==> config.mk <==
export PLATFORM = ihp-sg13g2
export DESIGN_NAME = dec_scan_reg_flat
export DESIGN_NICKNAME = d
export VERILOG_FILES = /design/src/rtl/dec_scan_reg_if.sv /design/src/rtl/dec_scan_reg.sv /design/src/flat_wrapper.sv
export SDC_FILE = /design/constraint.sdc
export NUM_CORES = 1
export LEC_CHECK = 0
export ABC_CLOCK_PERIOD_IN_PS = 800
export BUFFER_PORTS_ARGS = -buffer_cell sg13g2_buf_2
export CORE_AREA = 25 25 88 91
export DETAILED_ROUTE_END_ITERATION = 10
export DIE_AREA = 0 0 113 116
export HOLD_SLACK_MARGIN = 0.05
export PLACE_DENSITY_LB_ADDON = 0.12
export SLEW_MARGIN = 20
export SYNTH_ARGS = -nofsm -noshare
export SYNTH_HDL_FRONTEND = slang
export SYNTH_SLANG_ARGS = --single-unit
==> constraint.sdc <==
create_clock -name clk -period 0.8 [get_ports clk]
set_input_delay 0 -clock clk [delete_from_list [all_inputs] [get_ports clk]]
set_output_delay 0 -clock clk [all_outputs]
set_load 0.1 [all_outputs]
==> src/rtl/dec_scan_reg_if.sv <==
// Bus bundle for dec_scan_reg: control/code inputs and registered decode outputs.
// The master side drives the controls; the slave side is the decoder.
interface dec_scan_reg_if #(
  parameter int SEL_W = 4,
  parameter int DIV_W = 8
);
  localparam int OUT_W = 2**SEL_W;

  logic             en;
  logic             mode;
  logic             in_valid;
  logic [SEL_W-1:0] in_sel;
  logic [DIV_W-1:0] div;
  logic [OUT_W-1:0] y;
  logic             y_valid;
  logic             scan_wrap;

  modport master (
    output en, mode, in_valid, in_sel, div,
    input  y, y_valid, scan_wrap
  );

  modport slave (
    input  en, mode, in_valid, in_sel, div,
    output y, y_valid, scan_wrap
  );
endinterface

==> src/rtl/dec_scan_reg.sv <==
// dec_scan_reg: registered one-hot decoder with an optional scanning mode.
// Direct mode latches 1<<in_sel on in_valid and holds it between strobes.
// Scan mode (build macro DEC_SCAN_EN) walks the one-hot bit across all
// outputs, dwelling div+1 cycles per position and pulsing scan_wrap when the
// walk returns to bit 0. Without DEC_SCAN_EN, mode and div are ignored and
// scan_wrap stays low.
module dec_scan_reg #(
  parameter int SEL_W = 4,
  parameter int DIV_W = 8
) (
  input logic       clk,
  input logic       rst_n,
  dec_scan_reg_if.slave bus
);
  localparam int OUT_W = 2**SEL_W;

  if (SEL_W < 1 || SEL_W > 6) begin : g_bad_sel_w
    $error("dec_scan_reg: SEL_W must be in 1..6");
  end

  typedef enum logic [1:0] {IDLE, DIRECT, SCAN} state_t;

  state_t           state_q, state_d;
  logic [OUT_W-1:0] y_q, y_d;
  logic             y_valid_q, y_valid_d;
  logic             scan_wrap_q, scan_wrap_d;
  logic             scan_req;

`ifdef DEC_SCAN_EN
  logic [SEL_W-1:0] idx_q, idx_d;
  logic [DIV_W-1:0] pre_q, pre_d;

  assign scan_req = bus.mode;
`else
  logic unused_cfg;

  assign unused_cfg = ^{bus.mode, bus.div};
  assign scan_req   = 1'b0;
`endif

  // Next-state and output decode; every path starts from "hold".
  always_comb begin
    state_d     = state_q;
    y_d         = y_q;
    y_valid_d   = y_valid_q;
    scan_wrap_d = 1'b0;
`ifdef DEC_SCAN_EN
    idx_d       = idx_q;
    pre_d       = pre_q;
`endif
    if (!bus.en) begin
      state_d   = IDLE;
      y_d       = '0;
      y_valid_d = 1'b0;
`ifdef DEC_SCAN_EN
      idx_d     = '0;
      pre_d     = '0;
`endif
    end else if (scan_req) begin
      state_d = SCAN;
`ifdef DEC_SCAN_EN
      if (state_q != SCAN) begin
        // Fresh scan always starts at bit 0 with an empty dwell.
        idx_d     = '0;
        pre_d     = '0;
        y_d       = OUT_W'(1);
        y_valid_d = 1'b1;
      end else if (pre_q == bus.div) begin
        // Dwell complete: step to the next bit, wrapping naturally at SEL_W bits.
        pre_d       = '0;
        idx_d       = idx_q + SEL_W'(1);
        y_d         = OUT_W'(1) << idx_d;
        scan_wrap_d = (idx_q == SEL_W'(OUT_W - 1));
      end else begin
        pre_d = pre_q + DIV_W'(1);
      end
`endif
    end else begin
      state_d = DIRECT;
`ifdef DEC_SCAN_EN
      // Leaving scan keeps the visible bit but forgets scan progress.
      if (state_q == SCAN) begin
        idx_d = '0;
        pre_d = '0;
      end
`endif
      if (bus.in_valid) begin
        y_d       = OUT_W'(1) << bus.in_sel;
        y_valid_d = 1'b1;
      end
    end
  end

  // State and output registers with asynchronous clear.
  always_ff @(posedge clk or negedge rst_n) begin
    if (!rst_n) begin
      state_q     <= IDLE;
      y_q         <= '0;
      y_valid_q   <= 1'b0;
      scan_wrap_q <= 1'b0;
    end else begin
      state_q     <= state_d;
      y_q         <= y_d;
      y_valid_q   <= y_valid_d;
      scan_wrap_q <= scan_wrap_d;
    end
  end

`ifdef DEC_SCAN_EN
  // Scan index and dwell prescaler, cleared asynchronously with the rest.
  always_ff @(posedge clk or negedge rst_n) begin
    if (!rst_n) begin
      idx_q <= '0;
      pre_q <= '0;
    end else begin
      idx_q <= idx_d;
      pre_q <= pre_d;
    end
  end
`endif

  assign bus.y         = y_q;
  assign bus.y_valid   = y_valid_q;
  assign bus.scan_wrap = scan_wrap_q;
endmodule

==> src/flat_wrapper.sv <==
// flat-port wrapper written by rule: the top's interface ports become plain ports
module dec_scan_reg_flat 
#(
  parameter int SEL_W = 4,
  parameter int DIV_W = 8
)
  (clk, rst_n, bus_en, bus_mode, bus_in_valid, bus_in_sel, bus_div, bus_y, bus_y_valid, bus_scan_wrap);
  dec_scan_reg_if #(.SEL_W(SEL_W), .DIV_W(DIV_W)) bus_i ();
  input logic clk;
  input logic rst_n;
  input wire logic [$bits(bus_i.en)-1:0] bus_en;
  input wire logic [$bits(bus_i.mode)-1:0] bus_mode;
  input wire logic [$bits(bus_i.in_valid)-1:0] bus_in_valid;
  input wire logic [$bits(bus_i.in_sel)-1:0] bus_in_sel;
  input wire logic [$bits(bus_i.div)-1:0] bus_div;
  output wire logic [$bits(bus_i.y)-1:0] bus_y;
  output wire logic [$bits(bus_i.y_valid)-1:0] bus_y_valid;
  output wire logic [$bits(bus_i.scan_wrap)-1:0] bus_scan_wrap;
  assign bus_i.en = bus_en;
  assign bus_i.mode = bus_mode;
  assign bus_i.in_valid = bus_in_valid;
  assign bus_i.in_sel = bus_in_sel;
  assign bus_i.div = bus_div;
  assign bus_y = bus_i.y;
  assign bus_y_valid = bus_i.y_valid;
  assign bus_scan_wrap = bus_i.scan_wrap;
  dec_scan_reg #(.SEL_W(SEL_W), .DIV_W(DIV_W)) u_core (.clk(clk), .rst_n(rst_n), .bus(bus_i));
endmodule
==> results_dict.tcl, run 1 <==
set metrics [dict create \
    status "completed" \
    setup_tns_ns 0 \
    syn_nets 82 \
    rows 17 \
    clkLatencyLatePin_ns 0.18 \
    drt_iter0_drc 22 \
    grt_pass1_wl_mm 4.02 \
    crit_fanout 8 \
    rsz0062_at_grt "false" \
    peakVddDrop_mv 2.94 \
    final-setup-viol-count 0 \
    cts_resized 0 \
    fp.dieH_um 116 \
    hp-class "in2reg" \
    worstMarginPinSlew_ns 0.233 \
    end_kind "async pin" \
    r2r_cells 2 \
    cts_buffers 5 \
    gp_congestion 0.500 \
    clockPowerShare_pct 19.6 \
    synth_common_cells "dfrbpq_1, nand2_1, o21ai_1" \
    finalCritPeriodShare_pct 79.9 \
    r2r-start "u_core.bus.y_valid" \
    die_w_um 113 \
    drv_fanout 0 \
    skew_ns 0 \
    via_per_inst 5.31 \
    final_hold_viol_count 0 \
    yosysSeqAreaShare_pct 66.7 \
    syn2layout_area_growth_pct 28.2 \
    r2r-end "u_core.bus.y_valid" \
    cellPowerDensity_mw_per_mm2 1020 \
    p_leak_nw 156 \
    max-slew-margin-rel_pct 90.7 \
    grt_max_degree 9 \
    synthTopCellsByArea "dfrbpq_1, o21ai_1, nand2_1" \
    cts_sinks 17 \
    synth_cell_types 11 \
    initial_utilization_pct 31.1 \
    io_pins 35 \
    fillCellCount 267 \
    hp-start "bus_in_sel[1]" \
    clk_pin_slew_ns 0.06 \
    arrival_ns 0.64 \
    cts-root-buf "buf_2" \
    swShare_pct 18.1 \
    drt-wirelength-per-cell_um 25.0 \
    antenna_found_initial 0 \
    nNetsFinal 121 \
    final_antenna_net_count 0 \
    via_count 558 \
    grt_pass1_vias 618 \
    p_total_mw 1.63 \
    drc_errors 0 \
    rrSetupSlack_ns 0.38 \
    synthesis.area_mm2 0.00125 \
    slew_violations 0 \
    path_class "in2async" \
    hold_path_end "u_core.bus.y[6]" \
    antenna_cells 0 \
    max-clock-path-buffers 2 \
    port_buffers 24 \
    cap_violations 0 \
    synth_top_area_cell "dfrbpq_1" \
    ys.flop_type "dfrbpq_1" \
    hpwl_mm 2.14 \
    taps 0 \
    track_usage_pct 3.05 \
    max_freq_ghz 1.57 \
    min_period_ns 0.639 \
    drive_gt1_share_pct 30.5 \
    hold_path_depth 3 \
    p_sw_mw 0.296 \
    syn_avg_cell_area_um2 19.2 \
    start_kind "primary input" \
    ys_seq_elements 17 \
    core_mm2 0.00401 \
    synth_cells 65 \
    die-area_mm2 0.0131 \
    synth_top_area_share_pct 66.7 \
    cp.required_ns 0.80 \
    overflow 0 \
    seq_power_share_pct 71.4 \
    ys_warn_count 1 \
    first_pass_iters 4 \
    comb_power_share_pct 8.9 \
    tritoncts "done" \
    p_int_mw 1.33 \
    wl_mm 2.63 \
    cts-htree-levels 2 \
]
-- flip-flops by register name, summed over array words and instances, names as in the netlist --
name and cells:
u_core.bus.y_valid 1, u_core.bus.y 16
-- metrics by stage --
| stage | cells | worst slack [ns] | utilization, % | hold slack, ns | area, µm² |
|---|---|---|---|---|---|
| final | 105 | 0.161 | 39.9 | 0.0771 | 1600 |
| after global routing | 105 | 0.141 | 39.9 | 0.0687 | 1600 |
| after CTS | 105 | 0.155 | 39.9 | 0.0714 | 1600 |
| after detailed placement | 94 | 0.138 | 37.1 | 0.177 | 1490 |
| after global placement | 94 | 0.140 | 37.1 | 0.177 | 1490 |
| after floorplan | 65 | 0.0745 | - | 0.0846 | 1250 |
-- layer usage --
metal / track usage (%) / wire length [µm] / up-vias
Metal5: 0 / 0 / -
Metal3: 5.10 / 1210 / 0
Metal4: 0 / 0 / 0
Metal2: 7.31 / 1420 / 249
Metal1: - / - / 309
-- layout by cell type, fill, tap and decap left out, types with 2 or more instances in the layout --
master         instances
buf_1                  5
buf_2                 31
dfrbpq_1              17
dlygate4sd3_1          3
inv_1                  6
nand2_1               17
nand2b_1               2
nand4_1                4
o21ai_1               17
-- worst max-delay path by stage --
| stage | slack, ns | to | start |
|---|---|---|---|
| after floorplan | 0.07 | u_core.bus.y[4] | u_core.bus.y[4] |
| after global placement | 0.14 | u_core.bus.y[11] | bus_en |
| after detailed placement | 0.14 | u_core.bus.y[5] | bus_en |
| after CTS | 0.16 | u_core.bus.y[12] | rst_n |
| after global routing | 0.14 | bus_y_valid | u_core.bus.y_valid |
| final | 0.16 | u_core.bus.y[5] | rst_n |
-- cells by family after synthesis --
family / synth area share, %
DFF: 66.7
AOI/OAI and AO/OA: 12.4
and+or+nand+nor: 16.6
buffers and inverters: 3.78
other: 0.581
-- worst max-delay path, cell delays in order --
cell,delay (ns)
dlygate4sd3_1,0.35
buf_2,0.09
buf_1,0.21
-- cell type report --
| cell class | instances | area (µm²) | share of cell area, % |
|---|---|---|---|
| Clock inverter | 3 | 16.3 | 1.02 |
| Clock buffer | 5 | 45.4 | 2.83 |
| Tie cell | 1 | 7.26 | 0.454 |
| Multi-Input combinational cell | 42 | 361 | 22.6 |
| Timing Repair Buffer | 34 | 321 | 20.1 |
| Inverter | 3 | 16.3 | 1.02 |
| Sequential cell | 17 | 833 | 52.0 |
-- power by group through the flow --
stage                     clock, mW  sequential [mW]  combinational [mW]
after CTS                     0.334             1.16               0.147
after detailed placement          0             1.18               0.138
after global routing          0.374             1.16               0.156
after floorplan                   0             1.23              0.0395
after global placement            0             1.18               0.138
final                         0.320             1.16               0.145
-- what timing repair did --
action | in CTS | in global routing
hold buffers | 3 | 0
hold endpoints to repair | 2 | 0
setup buffers | 0 | 0
Power figures use the tool's default switching activity.
==> inputs of run 2 (changes only) <==
--- a/config.mk
+++ b/config.mk
@@ -5,6 +5,7 @@
 export SDC_FILE = /design/constraint.sdc
 export NUM_CORES = 1
 export LEC_CHECK = 0
+export ABC_AREA = 1
 export ABC_CLOCK_PERIOD_IN_PS = 800
 export BUFFER_PORTS_ARGS = -buffer_cell sg13g2_buf_2
 export CORE_AREA = 25 25 88 91
==> results_dict.tcl, run 2 <==
set metrics [dict create \
    cts_buffers 5 \
    wl_metal4_um 0 \
    drt-wirelength-per-cell_um 21.4 \
    drive_gt1_share_pct 28.3 \
    swShare_pct 18.9 \
    p_sw_mw 0.313 \
    worstMarginPinSlew_ns 0.224 \
    postCtsSetupBuffers 0 \
    cap_violations 0 \
    clockPowerShare_pct 19.9 \
    drc_errors 0 \
    cp.required_ns 0.87 \
    antenna_cells 0 \
    max_freq_ghz 1.36 \
    drv_fanout 0 \
    arrival_ns 0.81 \
    hp-start "bus_in_sel[3]" \
    peakVddDrop_mv 15.1 \
    p_leak_nw 149 \
    layout_setup_ws_ns 0.0664 \
    final-setup-viol-count 0 \
    core_mm2 0.00401 \
    port_buffers 24 \
    synth_common_cells "nand2_1, dfrbpq_1, inv_1, nor3_1" \
    skew_ns 0 \
    syn2layout_area_growth_pct 24.6 \
    max-clock-path-buffers 2 \
    r2r-start "u_core.bus.y_valid" \
    overflow 0 \
    rows 17 \
    hpwl_mm 2.17 \
    first_pass_iters 3 \
    slew_violations 0 \
    synth_most_common_cell "nand2_1" \
    finalCritPeriodShare_pct 91.7 \
    initial_utilization_pct 34.9 \
    fillCellCount 255 \
    mostFrequentLayoutCells "nand2_1, buf_2, dfrbpq_1" \
    end_kind "flip-flop" \
    nNetsFinal 143 \
    final_hold_viol_count 0 \
    crit_fanout 8 \
    final_antenna_net_count 0 \
    syn_nets 106 \
    largest_reg_flops 16 \
    ys_warn_count 1 \
    hp-class "in2reg" \
    grt_pass1_wl_mm 4.34 \
    max-slew-margin-rel_pct 91.1 \
    die_w_um 113 \
    tritoncts "done" \
    synthesis.area_mm2 0.00140 \
    yosysSeqAreaShare_pct 59.5 \
    synthTopCellsByArea "dfrbpq_1, nand2_1, nor3_1" \
    ys.flop_type "dfrbpq_1" \
    wl_mm 2.72 \
    comb_power_share_pct 9.7 \
    gp_congestion 0.499 \
    wl_metal3_mm 1.34 \
    rsz0062_at_grt "false" \
    path_class "in2reg" \
    synth_top_area_share_pct 59.5 \
    cts-htree-levels 2 \
    synth_cell_types 14 \
    synth_top_area_cell "dfrbpq_1" \
    taps 0 \
    dp_slack_ns 0.213 \
    ys_seq_elements 17 \
    io_pins 35 \
    p_total_mw 1.65 \
    status "completed" \
    via_per_inst 4.93 \
    track_usage_pct 3.17 \
    p_int_mw 1.34 \
    die-area_mm2 0.0131 \
    drt_iter0_drc 30 \
    final_common_cell "nand2_1" \
    fp.dieH_um 116 \
    setup_tns_ns 0 \
    crit_start "bus_en" \
    cts_sinks 17 \
    grt_max_degree 9 \
    min_period_ns 0.734 \
    start_kind "primary input" \
    seq_power_share_pct 70.5 \
    antenna_found_initial 0 \
    syn_avg_cell_area_um2 15.7 \
    via_count 626 \
    wl_metal2_mm 1.38 \
    cts-root-buf "buf_2" \
    cellPowerDensity_mw_per_mm2 947 \
    synth_cells 89 \
    clk_pin_slew_ns 0.06 \
    grt_pass1_vias 705 \
    clkLatencyLatePin_ns 0.18 \
]
## run 2: cell types whose count changed after synthesis, sizes merged
cell,before,now
nand2,17,52
o21ai,17,1
nand4,4,0
nor2,0,4
nor3,0,4
inv,3,5
nand2b,2,0
nor2b,1,3
or2,1,0
## run 2: per-stage QoR
| stage | area (µm²) | instances | util (%) | hold slack, ns |
|---|---|---|---|---|
| 5_1_grt | 1750 | 127 | 43.5 | 0.0512 |
| 2_1_floorplan | 1400 | 89 | - | 0.0970 |
| 6_report | 1750 | 127 | 43.5 | 0.0568 |
| 4_1_cts | 1730 | 126 | 43.1 | 0.0528 |
| 3_5_place_dp | 1620 | 115 | 40.3 | 0.191 |
| 3_3_place_gp | 1620 | 115 | 40.3 | 0.188 |
## run 2: critical path: stages
cell and delay [ns]:
dlygate4sd3_1 0.34, buf_2 0.09, nand2_2 0.08, nor2_2 0.16, nand2_1 0.09, nand2_1 0.04
## run 2: path summary, 6_finish.rpt
path                                      endpoint  cells past startpoint  slack [ns]
worst max register to register  u_core.bus.y_valid                      2        0.37
max in group asynchronous          u_core.bus.y[1]                      3        0.15
worst min register to register     u_core.bus.y[1]                      2        0.30
min in group asynchronous          u_core.bus.y[4]                      2        0.36
worst max-delay path               u_core.bus.y[7]                      6        0.07
worst min-delay path               u_core.bus.y[3]                      4        0.06
## run 2: cell type report
type	count	area, µm²	area share, %
sequential	17	833	47.7
multi-input combinational	64	497	28.5
timing repair buffer	32	314	18.0
clock buffer	5	45.4	2.60
inverter	5	32.7	1.87
clock inverter	3	16.3	0.936
tie	1	7.26	0.416
## run 2: cells by family after synthesis
logic type             share of synthesized area, %
AND/OR/NAND/NOR                                34.8
flip-flops                                     59.5
buffers and inverters                          4.53
AO/OA/AOI/OAI                                 0.648
other                                         0.518
## run 2: metal layers
| metal | track usage (%) | vias up | part of all wire (%) |
|---|---|---|---|
| Metal4 | 0 | 0 | 0 |
| Metal2 | 7.21 | 273 | 51 |
| Metal3 | 5.60 | 0 | 49 |
| Metal1 | - | 353 | - |
| Metal5 | 0 | - | 0 |
## run 2: power groups by stage
stage	combinational [mW]	sequential [mW]	clock (mW)
2_1_floorplan	0.0476	1.24	0
3_3_place_gp	0.148	1.18	0
3_5_place_dp	0.148	1.18	0
4_1_cts	0.158	1.16	0.339
5_1_grt	0.173	1.16	0.391
6_report	0.159	1.16	0.329
## run 2: repair_timing
action                     in CTS  in global routing
hold endpoints to repair        3                  1
hold buffers                    3                  1
setup endpoints to repair       0                  3
resized for setup               0                  1
==> inputs of run 3 (changes only) <==
--- a/config.mk
+++ b/config.mk
@@ -8,9 +8,9 @@
 export ABC_AREA = 1
 export ABC_CLOCK_PERIOD_IN_PS = 800
 export BUFFER_PORTS_ARGS = -buffer_cell sg13g2_buf_2
-export CORE_AREA = 25 25 88 91
+export CORE_MARGIN = 25
+export CORE_UTILIZATION = 35
 export DETAILED_ROUTE_END_ITERATION = 10
-export DIE_AREA = 0 0 113 116
 export HOLD_SLACK_MARGIN = 0.05
 export PLACE_DENSITY_LB_ADDON = 0.12
 export SLEW_MARGIN = 20
==> results_dict.tcl, run 3 (synthesized netlist as in run 2, its figures left out) <==
set metrics [dict create \
    track_usage_pct 3.30 \
    end_kind "flip-flop" \
    die_w_um 113 \
    fp.dieH_um 113 \
    syn2layout_area_growth_pct 24.5 \
    wl_mm 2.76 \
    taps 0 \
    p_leak_nw 133 \
    cap_violations 0 \
    drive_gt1_share_pct 27.6 \
    postCtsSetupBuffers 0 \
    status "completed" \
    grt_pass1_wl_mm 4.43 \
    max-clock-path-buffers 2 \
    fillCellCount 241 \
    hpwl_mm 2.19 \
    clk_pin_slew_ns 0.06 \
    path_class "in2reg" \
    nNetsFinal 143 \
    cts_resized 0 \
    cp.required_ns 0.88 \
    comb_power_share_pct 9.6 \
    drv_fanout 0 \
    min_period_ns 0.742 \
    p_int_mw 1.34 \
    port_buffers 24 \
    seq_power_share_pct 70.0 \
    cts_sinks 17 \
    mostFrequentLayoutCells "nand2_1, buf_2, dfrbpq_1" \
    slew_violations 0 \
    die-area_mm2 0.0128 \
    p_total_mw 1.66 \
    cts_hold_buffers 4 \
    finalCritPeriodShare_pct 92.8 \
    p_sw_mw 0.323 \
    clockPowerShare_pct 20.4 \
    final_hold_viol_count 0 \
    skew_ns 0 \
    rsz0062_at_grt "false" \
    finish.utilization_pct 46.2 \
    crit_family "buffers and inverters" \
    antenna_found_initial 0 \
    crit_chain "dlygate4sd3_1 -> buf_2 -> inv_4 -> nor2_2 -> buf_1 -> nand2_1 -> nand2_1" \
    worst-path-buf-inv 4 \
    cts-root-buf "buf_2" \
    crit_fanout 8 \
    grt_max_degree 9 \
    finish.instance_area_mm2 0.00174 \
    core_mm2 0.00377 \
    gp_congestion 0.494 \
    cts_buffers 5 \
    start_kind "primary input" \
    final_antenna_net_count 0 \
    critPathMaxStageDelay_ns 0.35 \
    rows 16 \
    dp.cells 115 \
    cpMostUsedCell "nand2_1" \
    via_count 655 \
    overflow 0 \
    drc_errors 0 \
    drt_iter0_drc 27 \
    max_freq_ghz 1.35 \
    swShare_pct 19.4 \
    setup_tns_ns 0 \
    via_per_inst 5.16 \
    cts-htree-levels 2 \
    cellPowerDensity_mw_per_mm2 953 \
    grt_pass1_vias 704 \
    initial_utilization_pct 37.1 \
    layout_setup_ws_ns 0.0578 \
    drt-wirelength-per-cell_um 21.7 \
    max-slew-margin-rel_pct 90.4 \
    hp-class "in2reg" \
    worstMarginPinSlew_ns 0.242 \
    io_pins 35 \
    clkLatencyLatePin_ns 0.19 \
    arrival_ns 0.82 \
    dp_slack_ns 0.213 \
    final_common_cell "nand2_1" \
    cpMaxStageDelayCell "dlygate4sd3_1" \
    placed_cell_area_mm2 0.00162 \
    whs_ns 0.0539 \
    finalNonFillerCells 127 \
    largest_reg_flops 16 \
    tritoncts "done" \
    antenna_cells 0 \
    peakVddDrop_mv 9.18 \
    final-setup-viol-count 0 \
    first_pass_iters 3 \
]
==> run 3: layer usage <==
| layer | routed length [µm] | share of wire (%) | global-route usage, % | vias to the layer above |
|---|---|---|---|---|
| Metal1 | - | - | - | 355 |
| Metal2 | 1440 | 52 | 7.74 | 298 |
| Metal3 | 1310 | 48 | 5.67 | 2 |
| Metal4 | 7 | 0.25 | 0 | 0 |
| Metal5 | 0 | 0 | 0 | - |
==> run 3: final cells by class <==
cell class	count	area, µm²	area share, %
multi-input combinational	64	497	28.5
tie	1	7.26	0.416
clock buffer	5	45.4	2.60
inverter	5	32.7	1.87
clock inverter	3	16.3	0.937
timing repair buffer	32	312	17.9
sequential	17	833	47.8
==> run 3: worst reg2reg max path: stages, from the launching register on <==
cell and delay, ns:
dfrbpq_1 0.20, nand2_1 0.06, nand2_1 0.05
==> run 3: power by group through the flow <==
stage | combinational [mW] | clock (mW) | sequential [mW]
after floorplan | 0.0476 | 0 | 1.24
after global placement | 0.149 | 0 | 1.18
after detailed placement | 0.149 | 0 | 1.18
after CTS | 0.162 | 0.346 | 1.16
after global routing | 0.172 | 0.388 | 1.16
final | 0.159 | 0.338 | 1.16
==> run 3: path summary, 6_finish.rpt <==
check / start / endpoint / slack, ns / cells after the start
max in group asynchronous: rst_n / u_core.bus.y_valid / 0.16 / 3
max reg2reg: u_core.bus.y[11] / u_core.bus.y[11] / 0.38 / 2
min in group asynchronous: rst_n / u_core.bus.y[1] / 0.35 / 2
max: bus_en / u_core.bus.y[11] / 0.06 / 7
min reg2reg: u_core.bus.y[5] / u_core.bus.y[5] / 0.30 / 2
min: bus_in_sel[3] / u_core.bus.y[2] / 0.05 / 4
